==> config.mk <==
export PLATFORM = ihp-sg13g2
export DESIGN_NAME = dff_arbiter
export DESIGN_NICKNAME = d
export VERILOG_FILES = /design/src/rtl/dff_arb_pkg.sv /design/src/rtl/rr_pick.sv /design/src/rtl/dff_arbiter.sv
export SDC_FILE = /design/constraint.sdc
export NUM_CORES = 1
export LEC_CHECK = 0
export BUFFER_PORTS_ARGS = -buffer_cell sg13g2_buf_1
export CAP_MARGIN = 20
export CORE_MARGIN = 25
export CORE_UTILIZATION = 43
export CTS_CLUSTER_SIZE = 6
export DETAILED_ROUTE_END_ITERATION = 16
export GPL_TIMING_DRIVEN = 0
export PLACE_DENSITY = 0.87
export SETUP_SLACK_MARGIN = 0.02
export SYNTH_ARGS = -nofsm -noshare
export SYNTH_HDL_FRONTEND = slang
export SYNTH_SLANG_ARGS = --single-unit
==> constraint.sdc <==
create_clock -name clk -period 1.9 [get_ports clk]
set_input_delay 0.19 -clock clk [delete_from_list [all_inputs] [get_ports clk]]
set_output_delay 0.19 -clock clk [all_outputs]
set_load 0.05 [all_outputs]
==> src/rtl/dff_arb_pkg.sv <==
// Shared types and default sizing for the dff write arbiter.
package dff_arb_pkg;
  localparam int DEF_N         = 16;
  localparam int DEF_R         = 4;
  localparam int DEF_MAX_BURST = 4;

  typedef enum logic [1:0] {IDLE, GRANT, CLEAR, PRESET} state_e;
endpackage

==> src/rtl/rr_pick.sv <==
// Combinational round-robin picker: first requester at or above ptr_i, wrapping.
module rr_pick #(
  parameter  int R  = 4,
  localparam int PW = (R > 1) ? $clog2(R) : 1
) (
  input  logic [R-1:0]  req_i,
  input  logic [PW-1:0] ptr_i,
  output logic [R-1:0]  win_o,
  output logic          valid_o
);
  logic [PW:0]   sum;
  logic [PW-1:0] idx;

  always_comb begin
    win_o   = '0;
    valid_o = 1'b0;
    sum     = '0;
    idx     = '0;
    for (int k = 0; k < R; k++) begin
      // ptr_i < R and k < R, so a single subtract is enough to wrap
      sum = {1'b0, ptr_i} + (PW+1)'(k);
      if (sum >= (PW+1)'(R)) sum = sum - (PW+1)'(R);
      idx = sum[PW-1:0];
      if (!valid_o && req_i[idx]) begin
        win_o[idx] = 1'b1;
        valid_o    = 1'b1;
      end
    end
  end
endmodule

==> src/rtl/dff_arbiter.sv <==
// Arbitrates R writers, plus clear/preset commands, onto one external dff.
module dff_arbiter
  import dff_arb_pkg::*;
#(
  parameter int N         = DEF_N,
  parameter int R         = DEF_R,
  parameter int MAX_BURST = DEF_MAX_BURST
) (
  input  logic           clk,
  input  logic           reset_n,
  input  logic [R-1:0]   req,
  input  logic [R-1:0]   lock,
  input  logic [R*N-1:0] wdata,
  input  logic           clr_req,
  input  logic           set_req,
  output logic [R-1:0]   gnt,
  output logic           dff_en,
  output logic [N-1:0]   dff_d,
  output logic           dff_reset,
  output logic           dff_set,
  output logic           cmd_ack,
  output logic           busy
);
  localparam int OW = (R > 1) ? $clog2(R) : 1;
  localparam int BW = (MAX_BURST > 1) ? $clog2(MAX_BURST) : 1;
  localparam logic [BW-1:0] BURST_LAST = BW'(MAX_BURST - 1);

  state_e        state_q, state_d;
  logic [OW-1:0] owner_q, owner_d, ptr_q, ptr_d, ptr_sel, win_idx;
  logic [BW-1:0] burst_q, burst_d;
  logic [R-1:0]  win;
  logic          win_vld, cont, ends_ok;

  always_comb begin
    cont    = (state_q == GRANT) && lock[owner_q] && req[owner_q] && (burst_q < BURST_LAST);
    ends_ok = (state_q == GRANT) && !clr_req && !set_req && !cont;
    // A normally ending grant hands priority to the next index in the same edge
    ptr_sel = ptr_q;
    if (ends_ok) ptr_sel = (owner_q == OW'(R - 1)) ? '0 : owner_q + 1'b1;
  end

  rr_pick #(.R(R)) u_pick (
    .req_i   (req),
    .ptr_i   (ptr_sel),
    .win_o   (win),
    .valid_o (win_vld)
  );

  always_comb begin
    win_idx = '0;
    for (int i = 0; i < R; i++)
      if (win[i]) win_idx = OW'(i);
  end

  always_comb begin
    state_d = IDLE;
    owner_d = owner_q;
    burst_d = '0;
    ptr_d   = ptr_sel;
    if (clr_req)      state_d = CLEAR;
    else if (set_req) state_d = PRESET;
    else if (cont) begin
      state_d = GRANT;
      burst_d = burst_q + 1'b1;
    end else if (win_vld) begin
      state_d = GRANT;
      owner_d = win_idx;
    end
  end

  always_ff @(posedge clk or negedge reset_n) begin
    if (!reset_n) begin
      state_q <= IDLE;
      owner_q <= '0;
      ptr_q   <= '0;
      burst_q <= '0;
    end else begin
      state_q <= state_d;
      owner_q <= owner_d;
      ptr_q   <= ptr_d;
      burst_q <= burst_d;
    end
  end

  // Register-only decode: nothing here sees req combinationally
  always_comb begin
    gnt = '0;
    if (state_q == GRANT) gnt[owner_q] = 1'b1;
    dff_en    = (state_q == GRANT);
    dff_d     = (state_q == GRANT) ? wdata[owner_q*N +: N] : '0;
    dff_reset = (state_q == CLEAR);
    dff_set   = (state_q == PRESET);
    cmd_ack   = (state_q == CLEAR) || (state_q == PRESET);
    busy      = (state_q != IDLE);
  end
endmodule

; After elaboration in Yosys (flattened, before gate mapping)
; Index checks and enable logic that the tools add are counted.
[classes]
addsub = 9
order_cmp = 15
n_eq_ne = 4
n_shift = 1
n_mux = 48
bitwise = 6
reduce_logical = 23
[op_table]
columns = cell, count
row1 = 64-bit by 7-bit indexed part select with 16-bit output, 1
row2 = 2-bit two-way mux, 13
row3 = 4-bit two-way mux, 5
row4 = 1-bit two-way mux, 18
row5 = 16-bit two-way mux, 1
row6 = 2-bit by 3-bit < comparator with 1-bit output (second input constant), 5
row7 = 1-bit logical AND, 14
row8 = 1-bit binary-select mux with 2-bit select, 6
row9 = 4-bit OR, 3
row10 = 1-bit demux with 2-bit select, 5
row11 = 2-bit by 1-bit greater-or-equal comparator with 1-bit output (second input constant), 5
row12 = 3-bit greater-or-equal comparator (second input constant), 3
row13 = 2-bit by 1-bit subtractor with 2-bit output (second input constant), 4
row14 = 2-bit by 2-bit adder with 3-bit output (second input constant), 2
row15 = 2-bit == test (second input constant), 3
row16 = 1-bit zero test, 6
row17 = 2-bit by 1-bit adder with 2-bit output (second input constant), 2
row18 = 4-bit AND reduction, 1
row19 = 2-bit by 1-bit adder with 3-bit output (second input constant), 1
row20 = 2-bit by 3-bit greater-or-equal comparator with 1-bit output (second input constant), 1
row21 = 1-bit NOT, 3
row22 = 2-bit by 1-bit == test with 1-bit output (second input constant), 1
row23 = 2-bit < comparator (second input constant), 1
row24 = 2-bit nonzero test, 1
row25 = 1-bit logical OR, 1
[word_totals]
regBits = 8
in_bits = 76
wordCells = 110

; Logic depth before layout (Yosys ltp)
; Gate-level depths: netlist of the first run.
[logic_depth]
depth_word = 26
ltp_mapped = 9
ltp_nobuf = 9

; Modules after synthesis
; From an unflattened synthesis of the first run, not the netlist that was laid out.
[hier_totals]
hier_cells = 108
area_unflattened_um2 = 1852.5
[by_module_without_submodules]
columns = module, instances, cells_per_inst, area_each_um2, seq_area_each_um2
row1 = dff_arbiter, 1, 86, 1647.5, 391.9
row2 = rr_pick, 1, 22, 205.0, 0.0

; Least setup slack after synthesis of the first run
; OpenSTA, ideal clock, no wires.
[synth_timing]
path_type = reg-to-reg
startpoint = register state_q[1]
endpoint = register owner_q[1]
setup_time_ns = 0.129
t_arrival_ns = 1.228
required_time_ns = 1.771
slack_ns = 0.542
stages_incl_launch_ff = 10
period_less_slack_ns = 1.358
cell_sequence = dfrbpq_1 -> nand2b_2 -> inv_2 -> nand2b_2 -> a21o_2 -> a22oi_1 -> inv_2 -> a221oi_1 -> o21ai_1 -> a22oi_1
[synth_via]
elab_chain_len = 23
word_cells_on_any_way = 73
[synth_lines]
columns = element, line
row1 = from (decl), dff_arbiter.sv:28  ; state_e state_q, state_d;
row2 = from (signal assigned), dff_arbiter.sv:78  ; state_q <= state_d;
row3 = 2-bit by 1-bit == test with 1-bit output (*), "dff_arbiter.sv:35, dff_arbiter.sv:36"
row4 = 1-bit logical AND (3 in a row), dff_arbiter.sv:35  ; cont = (state_q == GRANT) && lock[owner_q] && req[owner_q] && (burst_q < BURST_LAST);
row5 = 1-bit zero test, dff_arbiter.sv:36  ; ends_ok = (state_q == GRANT) && !clr_req && !set_req && !cont;
row6 = 1-bit logical AND (*), dff_arbiter.sv:36
row7 = 2-bit two-way mux (*), dff_arbiter.sv:39  ; if (ends_ok) ptr_sel = (owner_q == OW'(R - 1)) ? '0 : owner_q + 1'b1;
row8 = via ptr_d[0], dff_arbiter.sv:29  ; logic [OW-1:0] owner_q, owner_d, ptr_q, ptr_d, ptr_sel, win_idx;
row9 = branches (longest 16 deep; another with 2-bit by 1-bit adder with 3-bit output), n/a
row10 = to (signal assigned), dff_arbiter.sv:79  ; owner_q <= owner_d;
row11 = to (decl), dff_arbiter.sv:29
; Mark *: on every way through the listed nets, which the timed path passes. The select of a mux whose other input is x is not followed.
; A chain may end at the register's enable or synchronous reset.

; Final worst setup path of the first run
[layout_timing]
startpoint = register owner_q[0]
endpoint = output port dff_d[1]
[layout_via]
elab_chain_len = 2
[layout_lines]
columns = element, line
row1 = 64-bit by 7-bit indexed part select with 16-bit output, dff_arbiter.sv:90  ; dff_d = (state_q == GRANT) ? wdata[owner_q*N +: N] : '0;
row2 = 16-bit two-way mux, dff_arbiter.sv:90
row3 = to (decl), dff_arbiter.sv:18  ; output logic [N-1:0] dff_d,
; Every way passes these cells.

==> metrics.log, run 1 <==
INFO  metric crit_path_buf_inv_count = 5
INFO  metric timing.critical_path.to_type = output pin
INFO  metric holdCritPathClass = in -> reg
INFO  metric worst-slew-pin-transition = 240 ps
INFO  metric ys.warnings.count = 1
INFO  metric p_per_area = 329 mW/mm^2
INFO  metric fanout_violations = 0
INFO  metric worst_ep_required_time = 1710 ps
INFO  metric die_width = 114 um
INFO  metric hpwlAfterDp = 6210 um
INFO  metric worstReg2RegStart = state_q[1]
INFO  metric achievable-frequency = 0.569 GHz
INFO  metric rsz0062_at_grt = false
INFO  metric via_count_of_the_first_global_routing_pass = 1231
INFO  metric report.power.total = 0.000845 W
INFO  metric n_tap_cell = 0
INFO  metric cts.clk_slew.worst_paths = 50 ps
INFO  metric drtAntennaViolNets = 0
INFO  metric wl = 6770 um
INFO  metric synth.largest_area_cell = mux4_1
INFO  metric antenna-diode-count = 0
INFO  metric critical_path.max_fanout = 8
INFO  metric final_cell_area = 0.00257 sq mm
INFO  metric syn_nets = 180
INFO  metric syn_area = 0.00176 sq mm
INFO  metric maxCapViolCount = 0
INFO  metric floorplan.io_pins = 101
INFO  metric cts.htree.levels = 1
INFO  metric worst-endpoint-arrival = 1570 ps
INFO  metric final_core_util = 67.0%
INFO  metric result_of_the_run = finished, final reports clean
INFO  metric grt_antenna_before_repair = 0
INFO  metric setup_violations = 0
INFO  metric dpl_cell_area = 0.00253 sq mm
INFO  metric area_of_the_die = 0.0130 sq mm
INFO  metric synthDistinctLibCells = 23
INFO  metric critPathTopFamily = buffers and inverters
INFO  metric final_critical_path_time_including_i_o_delays_and_setup = 1760 ps
INFO  metric detail_route.first_pass.iterations = 4
INFO  metric drive_above_1_share = 6.57%
INFO  metric globalRoute.totalOverflow = 0
INFO  metric worstSetupStartpoint = owner_q[0]
INFO  metric postSynthRegisterBits = 8
INFO  metric via_per_inst = 5.41
INFO  metric start_util = 45.9%
INFO  metric place.gp.congestion = 0.658
INFO  metric setup_tns = 0 ps
INFO  metric die_height = 114 um
INFO  metric worst_relative_slew_slack = 90.4%
INFO  metric cts_tree = built
INFO  metric ir_worst_vdd = 2740 uV
INFO  metric detail_route.iter0.violations = 95
INFO  metric worst_setup_path_category = reg -> out
INFO  metric setup_skew_after_layout = 3.28 ps
INFO  metric routed-wl-metal4 = 78 um
INFO  metric cts_buf_count = 3
INFO  metric critical-path-top-cell-by-count = buf_2
INFO  metric synth_area_leaders = mux4_1, dfrbpq_1, and2_1
INFO  metric core = 0.00383 sq mm
INFO  metric rows = 16
INFO  metric wire_length_of_the_first_global_routing_pass = 9600 um
INFO  metric cts_root_buffer = buf_2
INFO  metric critical-path-slowest-cell = mux4_1
INFO  metric wl_metal2 = 3720 um
INFO  metric total_routing_usage_reported_by_global_routing = 7.03%
INFO  metric io_buffer_count = 100
INFO  metric reg_to_reg_critical_path_endpoint = owner_q[1]
INFO  metric clock_sink_count = 8
INFO  metric critical_path.startpoint_type = register
INFO  metric setup_bufs_post_cts = 0
INFO  metric syn_avg_cell_area = 16.9 sq um
INFO  metric finish.net_count = 291
INFO  metric reg2reg_setup_slack = 400 ps
INFO  metric total_number_of_cells_along_the_worst_setup_path = 7
INFO  metric final_hold_viol_count = 0
INFO  metric crit_chain = buf_2, buf_4, buf_2, buf_2, mux4_1, and2_1, buf_1
INFO  metric critPathCapture = dff_d[1]
INFO  metric detailroute.wirelength.metal3 = 2970 um
INFO  metric drc_errors = 0
INFO  metric routed_wirelength_normalized_by_instance_count = 31.8 um
INFO  metric synth_sequential_area_ratio = 22.3%
INFO  metric cp_slowest_stage_delay = 280 ps
INFO  metric synthesis.instances = 104
INFO  metric layout_worst_path_cycle_share = 92.5%
INFO  metric reg2regPathDepth = 10
INFO  metric filler_cell_count = 220
INFO  metric leakagePower = 87.6 nW
INFO  metric cts.path.max_buffers = 2
INFO  metric synth_largest_type_area_fraction = 36.8%
INFO  metric clock_insertion_delay_at_the_later_pin_of_the_skew_report = 150 ps
INFO  metric number_of_vias_in_the_routed_layout = 1153
INFO  metric layout_stage_area_growth_over_the_synthesis_result = 45.8%
INFO  metric slew_violations = 0
INFO  metric grt_max_degree = 9
INFO  metric cts-hold-fix-buffers = 0
-- cells in the mapped netlist, drive strengths merged --
master / count
a21o: 1
xor2: 1
nor2: 7
nand2b: 3
buf: 5
a22oi: 4
nor3: 4
a221oi: 2
nand2: 8
nor2b: 2
dfrbpq: 8
mux2: 1
inv: 8
o21ai: 4
and2: 22
a21oi: 4
xnor2: 1
mux4: 17
or2: 2
-- through the flow --
stage,worst slack [ps],hold slack (ps),cells
6_report,143,157,213
3_3_place_gp,447,265,204
3_5_place_dp,-15.0,278,210
5_1_grt,53.5,157,213
2_1_floorplan,542,243,104
4_1_cts,77.0,153,213
-- cell usage in the layout (no fill, tap or decap), types with 4 or more instances in the layout --
cell type	n
nor2_1	7
o21ai_1	4
and2_1	22
buf_1	107
buf_2	6
nor3_1	4
mux4_1	17
nand2_1	8
a22oi_1	4
inv_1	5
dfrbpq_1	8
a21oi_1	4
-- power by group --
group	internal [W]	switching [W]
clock network	0.0000312	0.0000344
registers	0.000264	0.0000152
logic	0.000282	0.000218
total	0.000578	0.000267
-- state kept, by name, indices dropped and copies added (netlist names) --
signal and cells:
owner_q 2, burst_q 2, state_q 2, ptr_q 2
-- per-layer routing --
metal	up-vias	share of wire [%]	GRT usage [%]
Metal5	-	0	0
Metal4	0	1.2	0
Metal3	22	44	10.0
Metal2	509	55	19.2
Metal1	622	-	-
-- cell type report --
class	instances	area, sq um	area share (%)
Buffer	5	39.9	1.56
Clock buffer	3	27.2	1.06
Inverter	8	52.6	2.05
Multi-Input combinational cell	83	1280	49.7
Sequential cell	8	392	15.3
Timing Repair Buffer	106	778	30.3
-- worst register-to-register path: cells and delay by family, from the launching register on --
family / cells / stage delay [ps]
AO/OA/AOI/OAI: 5 / 640
buffers and inverters: 3 / 290
AND/OR/NAND/NOR: 2 / 230
flip-flops: 1 / 210
-- repair_timing --
item                       4_1_cts  5_1_grt
gates cloned                     0        0
gates resized for setup          2        1
setup endpoints to repair        6        4
-- logic make-up after synthesis --
logic type	count (synthesis)	synth area share [%]
mux	18	37.9
buf+inv	13	5.26
simple gates	48	23.8
flops	8	22.3
xor+xnor	2	1.65
compound gates	15	9.06
-- worst min path at each step --
stage | start | endpoint | slack (ps) | cells past startpoint
2_1_floorplan | clr_req | state_q[0] | 240 | 1
3_3_place_gp | burst_q[0] | burst_q[0] | 270 | 1
3_5_place_dp | burst_q[0] | burst_q[0] | 280 | 1
4_1_cts | clr_req | state_q[0] | 150 | 2
5_1_grt | clr_req | state_q[0] | 160 | 2
6_report | clr_req | state_q[0] | 160 | 2
Note: power is estimated with default switching activity, not from simulation.
==> inputs of run 2 (changes only) <==
ABC_AREA = 1   (was not set)
CORE_UTILIZATION = 48   (was 43)
==> run 2 against run 1 <==
Combinational power grew to 3.0 times the previous value. Highest routed layer unchanged. Clock skew is 0.53 ps lower. The flow now finishes with violations (negative setup slack). Fmax is 18% lower. Largest power group unchanged. Worst setup slack worse by 380 ps.
==> metrics.log, run 2 <==
INFO  metric hold-path-endpoint = state_q[0]
INFO  metric cts.clk_slew.worst_paths = 50 ps (about the same)
INFO  metric clock_sink_count = 8 (unchanged)
INFO  metric whs_path_depth = 2 (unchanged)
INFO  metric worst_relative_slew_slack = 90.1% (-0.32 points)
INFO  metric wl = 9970 um (+47%)
INFO  metric setup_violations = 3 (+3)
INFO  metric via_per_inst = 5.69 (+5.1%)
INFO  metric synth_area_leaders = nand2_1, dfrbpq_1, a221oi_1
INFO  metric worst_ep_required_time = 1940 ps (+230 ps)
INFO  metric result_of_the_run = finished, violations left
INFO  metric grt_antenna_before_repair = 0 (unchanged)
INFO  metric final_critical_path_time_including_i_o_delays_and_setup = 2130 ps (+377 ps)
INFO  metric drc_errors = 0 (unchanged)
INFO  metric clock_insertion_delay_at_the_later_pin_of_the_skew_report = 150 ps (about the same)
INFO  metric area_of_the_die = 0.0143 sq mm (+10%)
INFO  metric ys.warnings.count = 1 (unchanged)
INFO  metric antenna-diode-count = 0 (unchanged)
INFO  metric detail_route.first_pass.iterations = 4 (unchanged)
INFO  metric synth.largest_area_cell = nand2_1
INFO  metric timing.critical_path.to_type = register
INFO  metric reg2regPathDepth = 24 (+14)
INFO  metric failing_checks = negative setup slack
INFO  metric synthesis.instances = 237 (+130%)
INFO  metric critical_path.max_fanout = 6 (-2)
INFO  metric routed_wirelength_normalized_by_instance_count = 24.7 um (-22%)
INFO  metric cts.htree.levels = 1 (unchanged)
INFO  metric timing.final.ws_setup = -234 ps (-377 ps)
INFO  metric io_buffer_count = 100 (unchanged)
INFO  metric fanout_violations = 0 (unchanged)
INFO  metric final_cell_area = 0.00370 sq mm (+44%)
INFO  metric beginning_of_the_worst_hold_path = clr_req
INFO  metric cts_buf_count = 3 (unchanged)
INFO  metric n_tap_cell = 0 (unchanged)
INFO  metric final_common_cell = buf_1
INFO  metric total_routing_usage_reported_by_global_routing = 8.73% (+1.7 points)
INFO  metric ir_worst_vdd = 7960 uV (+190%)
INFO  metric hpwlAfterDp = 7010 um (+13%)
INFO  metric syn_avg_cell_area = 9.81 sq um (-42%)
INFO  metric cts_tree = built
INFO  metric layout_stage_area_growth_over_the_synthesis_result = 59.1%
INFO  metric grt_max_degree = 9 (unchanged)
INFO  metric slew_violations = 0 (unchanged)
INFO  metric synth_sequential_area_ratio = 16.8% (-5.4 points)
INFO  metric die_width = 120 um (+4.9%)
INFO  metric final_hold_viol_count = 0 (unchanged)
INFO  metric start_util = 49.5% (+3.5 points)
INFO  metric achievable-frequency = 0.469 GHz (-18%)
INFO  metric layout_worst_path_cycle_share = 112% (+20 points)
INFO  metric cts-hold-fix-buffers = 0 (unchanged)
INFO  metric dpl_cell_area = 0.00313 sq mm (+24%)
INFO  metric rsz0062_at_grt = true
INFO  metric detail_route.iter0.violations = 198 (+110%)
INFO  metric drtAntennaViolNets = 0 (unchanged)
INFO  metric drive_above_1_share = 12.6% (+6.1 points)
INFO  metric p_per_area = 505 mW/mm^2 (+53%)
INFO  metric post-place-cells = 348 (+66%)
INFO  metric synth_largest_type_area_fraction = 20.6% (-16 points)
INFO  metric setup_skew_after_layout = 2.75 ps (-0.534 ps)
INFO  metric wire_length_of_the_first_global_routing_pass = 13900 um (+45%)
INFO  metric worst-endpoint-arrival = 2170 ps (+600 ps)
INFO  metric reg_to_reg_critical_path_endpoint = owner_q[0]
INFO  metric layout_common_cells = buf_1, nand2_1, inv_1, nor2_1, nand2_2
INFO  metric synthDistinctLibCells = 20 (-13%)
INFO  metric globalRoute.totalOverflow = 0 (unchanged)
INFO  metric number_of_vias_in_the_routed_layout = 2298 (+99%)
INFO  metric place.gp.congestion = 0.637 (-3.2%)
INFO  metric leakagePower = 88.4 nW (+0.98%)
INFO  metric cts_root_buffer = buf_2
INFO  metric floorplan.io_pins = 101 (unchanged)
INFO  metric core = 0.00470 sq mm (+23%)
INFO  metric finish.cell_count_without_fillers = 404 (+90%)
INFO  metric syn_area = 0.00233 sq mm (+32%)
INFO  metric maxCapViolCount = 0 (unchanged)
INFO  metric reg2reg_setup_slack = -230 ps (-630 ps)
INFO  metric setup_tns = -616 ps (-616 ps)
INFO  metric cts.path.max_buffers = 2 (unchanged)
INFO  metric report.power.total = 0.00187 W (+120%)
INFO  metric die_height = 120 um (+4.9%)
INFO  metric cell_with_the_most_instances_after_synthesis = nand2_1
INFO  metric synth_top_flop_cell = dfrbpq_1
INFO  metric holdCritPathClass = in -> reg
INFO  metric worstReg2RegStart = owner_q[0]
INFO  metric syn_nets = 313 (+74%)
INFO  metric postSynthRegisterBits = 8 (unchanged)
INFO  metric most_frequent_cells_after_synthesis = nand2_1, inv_1, nor2_1
INFO  metric worst_setup_path_category = reg -> reg
INFO  metric worst-slew-pin-transition = 248 ps (+7.91 ps)
INFO  metric rows = 18 (+2)
INFO  metric critical_path.startpoint_type = register
INFO  metric finish.net_count = 482 (+66%)
INFO  metric via_count_of_the_first_global_routing_pass = 2013 (+64%)
## run 2: changes by cell type after synthesis, sizes merged, moves of 4 or more
cell	before	now
o21ai	4	17
mux4	17	0
inv	8	37
nand3	0	17
and2	22	0
a221oi	2	16
nand2	8	77
nor2b	2	8
nor2	7	35
nand4	0	4
## run 2: cells by family after synthesis
kind of cell    count (synthesis)  share of synthesized area, %
buf+inv                        45                          12.7
compound gates                 41                          20.3
flops                           8                          16.8
simple gates                  143                          50.2
## run 2: worst max-delay path by stage
stage,startpoint,to,slack [ps],depth (start not counted)
detailed placement,owner_q[0],owner_q[0],-300,20
global route,owner_q[0],owner_q[0],-360,22
global placement,owner_q[0],owner_q[1],-30,17
floorplan,state_q[1],owner_q[0],30,17
finish,owner_q[0],owner_q[0],-230,24
CTS,owner_q[0],owner_q[0],20,23
## run 2: final cells by class
| type | instances | area, sq um |
|---|---|---|
| fillers | 215 | 1000 |
| plain buffers | 8 | 90.7 |
| flip-flops and latches | 8 | 396 |
| inverters | 37 | 212 |
| repair buffers | 164 | 1290 |
| clock buffers | 3 | 27.2 |
| multi-input cells | 184 | 1680 |
## run 2: critical path: stages, from the launching register on
cell and delay [ps]:
dfrbpq_2 230, buf_8 90, nor2_2 80, buf_8 100, nand2_1 80, nand2_2 50
nor2_2 40, nor2b_2 80, nand2_2 100, nand4_1 70, buf_1 80, buf_1 60
buf_1 70, buf_1 80, buf_1 80, nand3_1 90, nand2_1 70, nand2_1 60
nand2_1 60, nand2_1 70, nor3_2 110, nor2b_2 70, inv_1 60, nand2_1 80
nor2b_1 80
## run 2: per-layer routing
metal | wire length [um] | track usage [%]
Metal3 | 3930 | 12.0
Metal2 | 4980 | 24.3
Metal4 | 1060 | 0.200
Metal5 | 0 | 0
## run 2: power breakdown
part	internal, W	switching [W]	total, W
Combinational	0.000626	0.000856	0.00148
Sequential	0.000289	0.0000323	0.000322
Clock	0.0000312	0.0000337	0.0000649
## run 2: what timing repair did
action | CTS | global route
setup buffers | 42 | 17
setup endpoints to repair | 3 | 5
gates resized for setup | 25 | 11
pin swaps | 16 | 16
cloned | 0 | 0
## run 2: per-stage QoR
step	util (%)	hold slack (ps)	worst slack (ps)
2_1_floorplan	-	243	27.7
3_3_place_gp	64.9	257	-27.9
3_5_place_dp	66.6	260	-305
4_1_cts	75.9	162	20.1
5_1_grt	78.7	170	-356
6_report	78.7	190	-234
